===== config.mk =====
export PLATFORM = ihp-sg13g2
export DESIGN_NAME = craft_enc_ctrl
export DESIGN_NICKNAME = d
export VERILOG_FILES = /design/src/rtl/craft_enc_ctrl.sv
export SDC_FILE = /design/constraint.sdc
export NUM_CORES = 1
export LEC_CHECK = 0
export BUFFER_PORTS_ARGS = -buffer_cell sg13g2_buf_2
export CORE_MARGIN = 20
export CORE_UTILIZATION = 50
export CTS_CLUSTER_DIAMETER = 30
export CTS_CLUSTER_SIZE = 5
export DETAILED_ROUTE_END_ITERATION = 8
export GPL_TIMING_DRIVEN = 0
export PLACE_DENSITY = 0.82
export SLEW_MARGIN = 20
export SYNTH_ARGS = -nofsm -noshare
export SYNTH_HDL_FRONTEND = slang
export SYNTH_SLANG_ARGS = --single-unit

===== constraint.sdc =====
create_clock -name clk -period 9.2 [get_ports clk]
set_input_delay 1.84 -clock clk [delete_from_list [all_inputs] [get_ports clk]]
set_output_delay 1.84 -clock clk [all_outputs]
set_load 0.01 [all_outputs]

===== src/rtl/craft_enc_ctrl.sv =====
// CRAFT round sequencer: owns the 64-bit cipher state and steps the round index,
// the round-constant enable and the last-round flag around an external datapath.
module craft_enc_ctrl #(
  parameter int ROUNDS = 32,
  parameter int RIDX_W = 8
) (
  input  logic              clk,
  input  logic              rst,
  input  logic              start,
  input  logic [63:0]       pt,
  output logic              ready,
  output logic              busy,
  output logic              done,
  output logic [63:0]       ct,
  output logic [RIDX_W-1:0] r,
  output logic              rc_init,
  output logic              rc_ce,
  output logic              last_round,
  output logic [63:0]       dp_state,
  input  logic [63:0]       dp_next
);

  typedef enum logic [1:0] {IDLE, RUN, DONE} fsm_t;

  localparam logic [RIDX_W-1:0] R_LAST = RIDX_W'(ROUNDS - 1);
  localparam logic [RIDX_W-1:0] R_ONE  = RIDX_W'(1);

  fsm_t        fsm;
  logic [63:0] st;

  // Status outputs are flops loaded with the decode of the next state, so they
  // never glitch and always agree with fsm/r in the same cycle.
  always_ff @(posedge clk or posedge rst) begin
    if (rst) begin
      fsm        <= IDLE;
      st         <= '0;
      ct         <= '0;
      r          <= '0;
      ready      <= 1'b1;
      busy       <= 1'b0;
      done       <= 1'b0;
      rc_ce      <= 1'b0;
      last_round <= 1'b0;
    end else begin
      case (fsm)
        IDLE: begin
          if (start) begin
            fsm        <= RUN;
            st         <= pt;
            r          <= '0;
            ready      <= 1'b0;
            busy       <= 1'b1;
            rc_ce      <= 1'b1;
            last_round <= 1'b0;
          end
        end
        RUN: begin
          st <= dp_next;
          if (r == R_LAST) begin
            fsm        <= DONE;
            ct         <= dp_next;
            r          <= '0;
            done       <= 1'b1;
            rc_ce      <= 1'b0;
            last_round <= 1'b0;
          end else begin
            r          <= r + R_ONE;
            last_round <= ((r + R_ONE) == R_LAST);
          end
        end
        DONE: begin
          fsm   <= IDLE;
          done  <= 1'b0;
          busy  <= 1'b0;
          ready <= 1'b1;
        end
        default: begin
          fsm        <= IDLE;
          r          <= '0;
          ready      <= 1'b1;
          busy       <= 1'b0;
          done       <= 1'b0;
          rc_ce      <= 1'b0;
          last_round <= 1'b0;
        end
      endcase
    end
  end

  // Re-seed the constant generator on the same edge that accepts the block.
  assign rc_init  = ready & start;
  assign dp_state = st;

endmodule


# After elaboration in Yosys (flattened, before gate mapping)
# Cells that the tools add are included.
# op_classes
add_sub_neg,1
eq_ne,6
n_mux,18
bitwise,4
reduce_logical,9
# op_table
operator,n
$pmux 64 s2,1
$mux 64,1
$pmux 8 s3,1
$eq 8x5->1 const B,2
$mux 8,2
$reduce_and 2->1,6
$add 8x1->8 const B,1
$pmux 1 s2,3
$pmux 1 s3,2
$mux 1,5
$mux 2,2
$ne 2x2->1 const B,2
$pmux 2 s2,1
$not 1->1,3
$reduce_and 3->1,1
$eq 2x1->1 const B,1
$eq 2x2->1 const B,1
$logic_not 2->1,1
$reduce_bool 2->1,1
$and 1x1->1,1
# totals
register_bits,143
input_bits,131

# Logic depth before layout (Yosys ltp)
# Gate-level depths: netlist of run 1.
# depth
ltp_word,4
ltp_mapped,7
ltp_nobuf,4

# Least setup slack after synthesis of run 1
# Ideal clock, no wire load.
# synth_timing
kind,in2out
startpoint,input port start
endpoint,output port rc_init
arrival_time_ns,1.957
t_required_ns,7.360
setup_slack_ns,5.403
cell_stages,1
path_buffers,0
cell_sequence,nor2b_1
# synth_between
elab_chain_cells,1
# synth_rtl
element,line_no,source
"start, declared",9,"input logic start,"
$and 1x1->1,91,assign rc_init = ready & start;
"end, declared",16,"output logic rc_init,"
# No other way between the ends.

# Worst setup path in the final report of run 1
# Ends and elaborated chain as after synthesis.

==> qor.yml, run 1 <==
outcome: "finished, violations left"
violations: "max-fanout violations"
hold_end: "busy"
slowest_delay_ns: 0.11
drt-total-wl_um: 29680
drv_fanout: 1
postSynthNetCount: 554
start_util_pct: 51.85
numCtsBuffers: 49
p_total_mw: 2.532
clockBufferDepth: 3
htreeDepth: 5
power_density_mw_per_mm2: 158.2
grt_max_degree: 17
clk_pin_slew_ns: 0.02
crit_type: "in2out"
drc: 0
switching_share_pct: 22.00
utilization_pct: 71.60
fill_cells: 917
rsz0062_at_grt: "false"
worst_slew_pin_slew_ns: 0.5723
vias: 4703
synth_top_area_share_pct: 60.42
holdCritPathClass: "reg2reg"
place_hpwl_um: 23490
wl_metal4_um: 190
hold_viol: 0
pwr-share-seq_pct: 48.4
critPathMaxFanout: 4
cp-start-kind: "input pin"
routedWlPerCell_um: 36.68
n_antenna_cell: 0
maxCapViolations: 0
die_h_um: 192.3
metal3_length_um: 13540
clock_latency_ns: 0.37
clockPowerShare_pct: 29.5
cts_sinks: 143
crit_path_frequent_cell: "buf_2"
syn_area_per_cell_sq_um: 27.41
crit_required_ns: 7.36
syn2layout_area_growth_pct: 38.09
finClkSkew_ns: 0.009532
worstReg2RegStart: "r[1]"
metal2_length_um: 15940
p_int_mw: 1.975
comb_power_share_pct: 22.1
via_per_inst: 5.813
cpMaxStageDelayCell: "nor2b_1"
relSlewSlack_pct: 77.18
netlist_area_sq_mm: 0.01159
holdPathStages: 2
numPortBuffers: 272
setup_tns_ns: 0
dieArea_sq_mm: 0.03697
r2r_slack_ns: 7.34
antenna_left: 0
yosys.area.top_type: "dfrbpq_1"
ys_types: 25
ios: 273
tap_cells: 0
cts_hold_buffers: 0
gr-total-overflow: 0
synth_cells: 423
period_share_pct: 43.13
layout-drive-gt1-share_pct: 43.51
postCtsSetupBuffers: 0
irDropWorstVdd_v: 0.001319
finalMaxSlewViolations: 0
ys.flop_type: "dfrbpq_1"
dr.pass1.iters: 4
rows: 39
fmax_mhz: 252.0
cp_cell_sequence: "buf_2, nor2b_1, buf_2"
first_global_vias: 5302
cts_resized: 0
drt_iter0_drc: 185
end_kind: "output pin"
yosysMostFrequentCell: "mux2_1"
die_x_um: 192.3
setup_viol: 0
period_minus_slack_ns: 3.968
track_usage_pct: 10.66
p_sw_uw: 557.2
synth.area.top_cells: "dfrbpq_1 60%, mux2_1 29%, buf_16 2.3%"
routabilityCongestion: 0.6113
antenna_found_initial: 0
clockRootBuffer: "buf_8"
synth_common_cells: "188 x mux2_1, 143 x dfrbpq_1, 13 x buf_2"
ys.warnings.count: 1
cts_tree: "built"
multiInputGateArea_sq_mm: 0.003999
layout.nets: 927
seqCellArea_sq_mm: 0.007005
leakage_nw: 555.0
synth-seq-cells: 143
arrival_ns: 2.13
hold_start: "busy"
regToRegEndpoint: "ct[51]"
grt_pass1_wl_um: 43000
placeableCoreArea_sq_mm: 0.02236
r2r_cells: 9
ys_seq_area_share_pct: 60.42
==> layout make-up <==
| class | instances | share of cell area [%] |
|---|---|---|
| clock inverter | 15 | 0.5100 |
| multi-input combinational | 245 | 24.98 |
| timing repair buffer | 322 | 17.68 |
| buffer | 28 | 3.445 |
| inverter | 7 | 0.2380 |
| sequential | 143 | 43.76 |
| clock buffer | 49 | 9.395 |
==> critical path, delay by kind of cell <==
family | cells | cell delay [ns]
simple gates | 1 | 0.11
buf+inv | 2 | 0.18
==> cell families (layout without fill, tap and decap cells) <==
group	Yosys count	count (layout)	share of synthesized area (%)
DFF	143	143	60.42
buffers and inverters	35	421	5.086
xor gates and xnor gates	1	1	0.1252
muxes	192	192	30.11
AOI/OAI and AO/OA	22	22	1.925
and+or+nand+nor	30	30	2.332
==> state kept, by name, indices dropped and copies added (netlist names) <==
signal / flops
rc_ce: 1
fsm: 2
r: 8
done: 1
busy: 1
dp_state: 64
ready: 1
last_round: 1
ct: 64
==> stage by stage <==
stage	hold WS, ns	cell area [sq um]	std cells	worst slack [ns]
CTS	0.2990	16010	809	5.230
global placement	0.2822	14060	695	3.859
finish	0.3006	16010	809	5.232
global route	0.3194	16010	809	5.209
floorplan	0.2904	11590	423	4.713
detailed placement	0.2923	14420	745	5.244
==> cells in the final DEF (no fill, tap or decap) <==
master / Yosys / layout
dfrbpq_1: 143 / 143
nor2b_2: 1 / 1
buf_4: 2 / 2
buf_8: 5 / 38
nor2_1: 5 / 5
a21oi_1: 5 / 5
mux2_1: 188 / 188
buf_16: 6 / 22
and2_1: 1 / 1
nor4_1: 2 / 2
buf_2: 13 / 285
mux2_2: 4 / 4
buf_1: 2 / 52
a21o_1: 6 / 6
inv_1: 7 / 22
o21ai_1: 10 / 10
nand2b_1: 2 / 2
nand3_1: 8 / 8
nand2_1: 4 / 4
and4_1: 1 / 1
a22oi_1: 1 / 1
nor3_1: 3 / 3
nor2b_1: 2 / 2
xor2_1: 1 / 1
nand4_1: 1 / 1
==> routing by layer <==
metal / part of all wire (%) / GRT usage, %
Metal2: 54 / 26.44
Metal4: 0.64 / 0.08531
Metal3: 46 / 17.16
Metal5: 0 / 0
==> power groups by stage <==
stage                     Sequential, mW  Combinational [mW]  Clock [mW]
final                               1.23               0.560       0.747
after CTS                           1.23               0.566       0.751
after floorplan                     1.26               0.245           0
after global routing                1.24               0.600       0.784
after global placement              1.23               0.540           0
after detailed placement            1.23               0.561           0
==> worst max path at each step <==
stage               start      end  slack [ns]  depth (start not counted)
floorplan             rst     busy        4.71                          1
global placement      rst   ct[48]        3.86                          2
detailed placement  start  rc_init        5.24                          3
CTS                 start  rc_init        5.23                          3
global route        start  rc_init        5.21                          3
finish              start  rc_init        5.23                          3
(Power assumes the default switching activity.)
==> inputs of run 2 (changes only) <==
Settings changed: ABC_AREA from default to 1, CORE_UTILIZATION 50 to 45, PLACE_DENSITY 0.82 to 0.78.
Clock period 9.2 ns to 3.2 ns, I/O delays scaled along.
==> run 2 against run 1 <==
The flow still finishes with violations (max-fanout violations). Area after synthesis rose by 0.99%. Highest routed layer is now Metal5. Sequential share of layout area is 0.66 points lower. Synthesized cell count increased by 67%. Hold slack got worse by 0.015 ns. Routed wire length rose by 14%. Flip-flop and latch count unchanged. Critical endpoint is now ct[56]. Global-route usage grew 0.20 points. Largest power group unchanged.
==> qor.yml, run 2 <==
outcome: "finished, violations left"
violations: "max-fanout violations"
relSlewSlack_pct: 88.81  # +12 points
crit_type: "reg2reg"
critPathMaxFanout: 8  # +4
ys.flop_type: "dfrbpq_1"
worst_slew_pin_slew_ns: 0.2805  # -0.2918 ns
postSynthNetCount: 836  # +51%
rows: 41  # +5.1%
cp_cell_sequence: "nand2_2, nor2_2, nand2_2, nor2b_2, nand2_2, nor2_2, buf_8, buf_1, buf_8, buf_1, nand2_1, o21ai_1"
finalMaxSlewViolations: 0  # unchanged
end_kind: "register"
synth-seq-cells: 143  # unchanged
track_usage_pct: 10.87  # +0.20 points
clockBufferDepth: 3  # unchanged
maxCapViolations: 0  # unchanged
ys.warnings.count: 1  # unchanged
layout-drive-gt1-share_pct: 31.20  # -12 points
grt_max_degree: 17  # unchanged
netlist_area_sq_mm: 0.01171  # +0.99%
hold_viol: 0  # unchanged
die_h_um: 201.3  # +4.7%
cts_tree: "built"
setup_tns_ns: 0  # unchanged
slowest_delay_ns: 0.25  # +0.14 ns
crit_path_frequent_cell: "nand2_2"
syn2layout_area_growth_pct: 38.85
final_cell_mix: "276 x buf_2, 176 x o21ai_1, 143 x dfrbpq_1, 95 x buf_1, 91 x inv_1"
cts_sinks: 143  # unchanged
holdWs_ns: 0.2852  # -0.01547 ns
synth_top_area_share_pct: 59.83  # -0.59 points
cp-start-kind: "register"
rsz0062_at_grt: "false"
grt_pass1_wl_um: 48370  # +12%
finClkSkew_ns: 0.01477  # +0.005234 ns
layout.nets: 1227  # +32%
cpMaxStageDelayCell: "dfrbpq_1"
leakage_nw: 669.9  # +21%
period_share_pct: 59.14
fmax_mhz: 528.4
placeableCoreArea_sq_mm: 0.02492  # +11%
antenna_found_initial: 0  # unchanged
power_density_mw_per_mm2: 285.1  # +80%
dieArea_sq_mm: 0.04052  # +9.6%
irDropWorstVdd_v: 0.005957  # +350%
syn_area_per_cell_sq_um: 16.61  # -39%
synth_cells: 705  # +67%
clock_latency_ns: 0.37  # about the same
numCtsBuffers: 49  # unchanged
cts_hold_buffers: 0  # unchanged
fill_cells: 1260  # +37%
seqCellArea_sq_mm: 0.007005  # unchanged
drc: 0  # unchanged
die_x_um: 201.3  # +4.7%
crit_required_ns: 3.42  # -3.94 ns
place_hpwl_um: 27080  # +15%
r2r_slack_ns: 1.31  # -6.03 ns
cts_resized: 0  # unchanged
clk_pin_slew_ns: 0.02  # about the same
first_global_vias: 6374  # +20%
routabilityCongestion: 0.5936  # -2.9%
drv_fanout: 1  # unchanged
numPortBuffers: 272  # unchanged
synth_common_cells: "176 x o21ai_1, 143 x dfrbpq_1, 90 x nor2_1"
yosysMostFrequentCell: "o21ai_1"
setup_viol: 0  # unchanged
vias: 6159  # +31%
tap_cells: 0  # unchanged
postCtsSetupBuffers: 0  # unchanged
ios: 273  # unchanged
n_antenna_cell: 0  # unchanged
final_common_cell: "buf_2"
dr.pass1.iters: 4  # unchanged
htreeDepth: 5  # unchanged
antenna_left: 0  # unchanged
start_util_pct: 46.98  # -4.9 points
arrival_ns: 2.11  # -0.02 ns
multiInputGateArea_sq_mm: 0.003754  # -6.1%
crit_family: "buffers and inverters"
drt-total-wl_um: 33800  # +14%
holdCritPathClass: "reg2reg"
routedWlPerCell_um: 30.48  # -17%
yosys.area.top_type: "dfrbpq_1"
gr-total-overflow: 0  # unchanged
ys_seq_area_share_pct: 59.83  # -0.59 points
period_minus_slack_ns: 1.893
clockRootBuffer: "buf_8"
synth.area.top_cells: "dfrbpq_1 60%, o21ai_1 14%, nor2_1 5.6%"
via_per_inst: 5.554  # -4.5%
path_buf_inv: 4  # +2
ys_types: 21  # -16%
drt_iter0_drc: 311  # +68%
[run 2: changes by cell type after synthesis, moves of 3 or more]
| cell | previous run | this run |
|---|---|---|
| nand2_2 | 0 | 3 |
| buf_8 | 5 | 12 |
| buf_16 | 6 | 0 |
| a21oi_1 | 5 | 29 |
| o21ai_1 | 10 | 176 |
| mux2_2 | 4 | 0 |
| nand2b_1 | 2 | 64 |
| buf_1 | 2 | 27 |
| inv_1 | 7 | 77 |
| a21o_1 | 6 | 1 |
| buf_2 | 13 | 4 |
| nor2_1 | 5 | 90 |
| nand2_1 | 4 | 59 |
| mux2_1 | 188 | 0 |
[run 2: worst register-to-register path: stages (launching register included)]
cell and delay, ns:
dfrbpq_1 0.25, nand2_2 0.09, nor2_2 0.11, nand2_2 0.07, nor2b_2 0.08, nand2_2 0.08
nor2_2 0.14, buf_8 0.12, buf_1 0.22, buf_8 0.15, buf_1 0.24, nand2_1 0.12
o21ai_1 0.07
[run 2: routing by layer]
layer	track usage (%)	wire (um)	share of wire (%)
Metal2	25.26	16330	48
Metal3	18.55	16180	48
Metal4	0.3527	1198	3.5
Metal5	0	97	0.29
[run 2: cells by family (layout without fill, tap and decap cells)]
group	Yosys count	after routing	share of synthesized area, %
flops	143	143	59.83
xor+xnor	2	2	0.2479
simple gates	231	231	15.73
compound gates	207	207	16.09
buf+inv	122	526	8.105
[run 2: area by class of cell]
cell class	instances	area share, %
clock inverter	15	0.5022
timing repair buffer	340	18.21
buffer	43	3.170
inverter	79	2.679
sequential	143	43.09
multi-input combinational	440	23.09
clock buffer	49	9.252
[run 2: power breakdown]
group | switching, mW | internal [mW]
Sequential | 0.0132 | 2.30
Combinational | 0.0881 | 0.0827
Clock | 0.655 | 1.49
Total | 0.756 | 3.88
[run 2: per-stage QoR]
| stage | util [%] | setup slack, ns | instances | total power, mW | area [sq um] |
|---|---|---|---|---|---|
| 6_report | 65.23 | 1.307 | 1109 | 4.635 | 16260 |
| 2_1_floorplan | - | 1.106 | 705 | 2.387 | 11710 |
| 4_1_cts | 65.23 | 1.293 | 1109 | 4.640 | 16260 |
| 5_1_grt | 65.23 | 1.143 | 1109 | 4.740 | 16260 |
| 3_5_place_dp | 58.87 | 1.218 | 1045 | 2.498 | 14670 |
| 3_3_place_gp | 56.89 | 0.5214 | 977 | 2.494 | 14180 |
[run 2: worst paths after layout]
check	start	endpoint	cells after the start
setup / recovery	r[0]	ct[56]	12
hold / removal	dp_state[17]	dp_state[17]	2
setup reg to reg	r[0]	ct[56]	12
hold reg to reg	dp_state[17]	dp_state[17]	2
max in group asynchronous	rst	dp_state[1]	6
min in group asynchronous	rst	dp_state[26]	4
==> inputs of run 3 (changes only) <==
Settings changed: ABC_AREA 1 to 0, CORE_UTILIZATION 45 to 50, PLACE_DENSITY 0.78 to 0.82.
Clock period 3.2 ns to 1.84 ns, I/O delays scaled along.
==> run 3 against run 2 <==
The flow still finishes with violations (max-fanout violations). Fmax is 10% higher. Cell count down 27%. Largest power group unchanged. Routed wire length decreased by 14%. Core utilization increased by 6.3 points. Critical endpoint is now ct[52]. Critical path depth shrank 3. Non-clock buffer count is 35 lower. Global-route usage shrank 0.56 points. Hold slack worse by 0.088 ns.
==> qor.yml, run 3 (synthesis gave the netlist of run 1 again) <==
outcome: "finished, violations left"
violations: "max-fanout violations"
period_share_pct: 93.24  # +34 points
routedWlPerCell_um: 35.82  # +18%
utilization_pct: 71.55  # +6.3 points
clk_pin_slew_ns: 0.03  # about the same
htreeDepth: 5  # unchanged
fill_cells: 911  # -28%
final_common_cell: "buf_2"
cts_hold_buffers: 0  # unchanged
postCtsSetupBuffers: 0  # unchanged
p_sw_mw: 2.754  # +260%
cts_tree: "built"
gr-total-overflow: 0  # unchanged
setup_tns_ns: 0  # unchanged
final_cell_mix: "286 x buf_2, 188 x mux2_1, 143 x dfrbpq_1, 49 x buf_1, 38 x buf_8"
worst_slew_pin_slew_ns: 0.3194  # +0.03892 ns
preCtsSetupSlack_ns: -0.06593  # -1.284 ns
relSlewSlack_pct: 87.26  # -1.6 points
hold_viol: 0  # unchanged
drt_iter0_drc: 156  # -50%
layout-drive-gt1-share_pct: 43.87  # +13 points
die_x_um: 192.3  # -4.5%
tap_cells: 0  # unchanged
dieArea_sq_mm: 0.03697  # -8.8%
setup_viol: 0  # unchanged
syn2layout_area_growth_pct: 38.00
crit_path_frequent_cell: "buf_8"
dr.pass1.iters: 4  # unchanged
slowest_delay_ns: 0.23  # -0.02 ns
layout.nets: 925  # -25%
p_int_mw: 9.869  # +150%
wl_metal4_um: 218  # -82%
first_global_vias: 5197  # -18%
power_density_mw_per_mm2: 789.0  # +180%
fmax_mhz: 582.9  # +10%
irDropWorstVdd_v: 0.01251  # +110%
comb_power_share_pct: 22.1  # +18 points
routabilityCongestion: 0.6029  # +1.6%
r2r_cells: 9  # -3
crit_required_ns: 2.09  # -1.33 ns
cts_resized: 1  # +1
numCtsBuffers: 49  # unchanged
antenna_found_initial: 0  # unchanged
crit_type: "reg2reg"
finalMaxSlewViolations: 0  # unchanged
setup_ws_ns: 0.1244  # -1.183 ns
via_per_inst: 5.783  # +4.1%
finClkSkew_ns: 0.005947  # -0.008819 ns
holdPathStages: 2  # unchanged
drc: 0  # unchanged
cts_sinks: 143  # unchanged
clockBufferDepth: 3  # unchanged
switching_share_pct: 21.82  # +5.5 points
start_util_pct: 51.85  # +4.9 points
numPortBuffers: 272  # unchanged
end_kind: "register"
hold_end: "ct[36]"
p_total_mw: 12.62  # +170%
ios: 273  # unchanged
metal2_length_um: 15140  # -7.3%
drv_fanout: 1  # unchanged
regToRegEndpoint: "ct[52]"
hold_start: "dp_next[36]"
vias: 4667  # -24%
critPathMaxFanout: 8  # unchanged
pwr-share-seq_pct: 48.5  # -1.4 points
cp_cell_sequence: "buf_8, and4_1, buf_8, nand3_1, buf_8, buf_2, buf_16, buf_1, mux2_1"
rsz0062_at_grt: "false"
maxCapViolations: 0  # unchanged
antenna_left: 0  # unchanged
leakage_nw: 554.5  # -17%
clock_latency_ns: 0.37  # about the same
placeableCoreArea_sq_mm: 0.02236  # -10%
metal3_length_um: 13550  # -16%
grt_max_degree: 17  # unchanged
drt-total-wl_um: 28910  # -14%
n_antenna_cell: 0  # unchanged
arrival_ns: 1.96  # -0.15 ns
cpMaxStageDelayCell: "buf_2"
cp-start-kind: "register"
track_usage_pct: 10.31  # -0.56 points
holdCritPathClass: "in2reg"
place_hpwl_um: 23210  # -14%
clockPowerShare_pct: 29.4  # -17 points
clockRootBuffer: "buf_8"
worstReg2RegStart: "r[1]"
period_minus_slack_ns: 1.716  # -0.1769 ns
rows: 39  # -4.9%
grt_pass1_wl_um: 41690  # -14%
die_h_um: 192.3  # -4.5%
r2r_slack_ns: 0.12  # -1.18 ns
holdWs_ns: 0.1976  # -0.08761 ns
-- run 3: changes by cell type in the layout (fill, tap and decap cells not counted), moves of 5 or more --
| cell | previous run | this run |
|---|---|---|
| mux2_1 | 0 | 188 |
| o21ai_1 | 176 | 10 |
| nor2_1 | 90 | 5 |
| inv_1 | 91 | 21 |
| nand2b_1 | 64 | 2 |
| nand2_1 | 59 | 4 |
| buf_1 | 95 | 49 |
| a21oi_1 | 29 | 5 |
| buf_2 | 276 | 286 |
| buf_8 | 45 | 38 |
| buf_16 | 16 | 22 |
| a21o_1 | 1 | 6 |
-- run 3: worst max path at each step --
| stage | startpoint | to | slack (ns) | depth (start not counted) |
|---|---|---|---|---|
| after floorplan | rst | busy | 0.02 | 1 |
| after global placement | rst | ct[5] | -0.45 | 2 |
| after detailed placement | r[1] | ct[48] | -0.07 | 9 |
| after CTS | r[1] | ct[52] | 0.11 | 9 |
| after global routing | r[4] | ct[51] | 0.002 | 8 |
| final | r[1] | ct[52] | 0.12 | 9 |
-- run 3: metal layers --
| layer | vias up | part of all wire [%] | GRT usage (%) |
|---|---|---|---|
| Metal3 | 44 | 47 | 16.91 |
| Metal4 | 0 | 0.75 | 0 |
| Metal5 | - | 0 | 0 |
| Metal1 | 2393 | - | - |
| Metal2 | 2230 | 52 | 25.22 |
-- run 3: area by class of cell --
type                    count  area, sq um  share of cell area, %
multi-input cells         245         3999                  24.99
plain buffers              28        551.6                  3.447
flip-flops and latches    143         7005                  43.79
clock buffers              49         1504                  9.401
inverters                   7        39.92                 0.2495
repair buffers            320         2818                  17.61
clock inverters            15        81.65                 0.5103
-- run 3: metrics by stage --
stage	instance area, sq um	std cells
3_3_place_gp	14060	695
5_1_grt	16000	807
4_1_cts	16000	807
6_report	16000	807
2_1_floorplan	11600	423
3_5_place_dp	14410	743
-- run 3: power by group through the flow --
stage               clock [mW]  combinational [mW]  sequential, mW
floorplan                    0                1.23            6.29
global placement             0                2.70            6.11
detailed placement           0                2.81            6.14
CTS                       3.73                2.82            6.13
global route              3.90                3.00            6.20
finish                    3.71                2.79            6.12
-- run 3: critical path, delay by kind of cell, from the launching register on --
kind,cells,cell delay [ns]
buffers and inverters,6,0.91
muxes,1,0.19
and+or+nand+nor,2,0.29
DFF,1,0.21
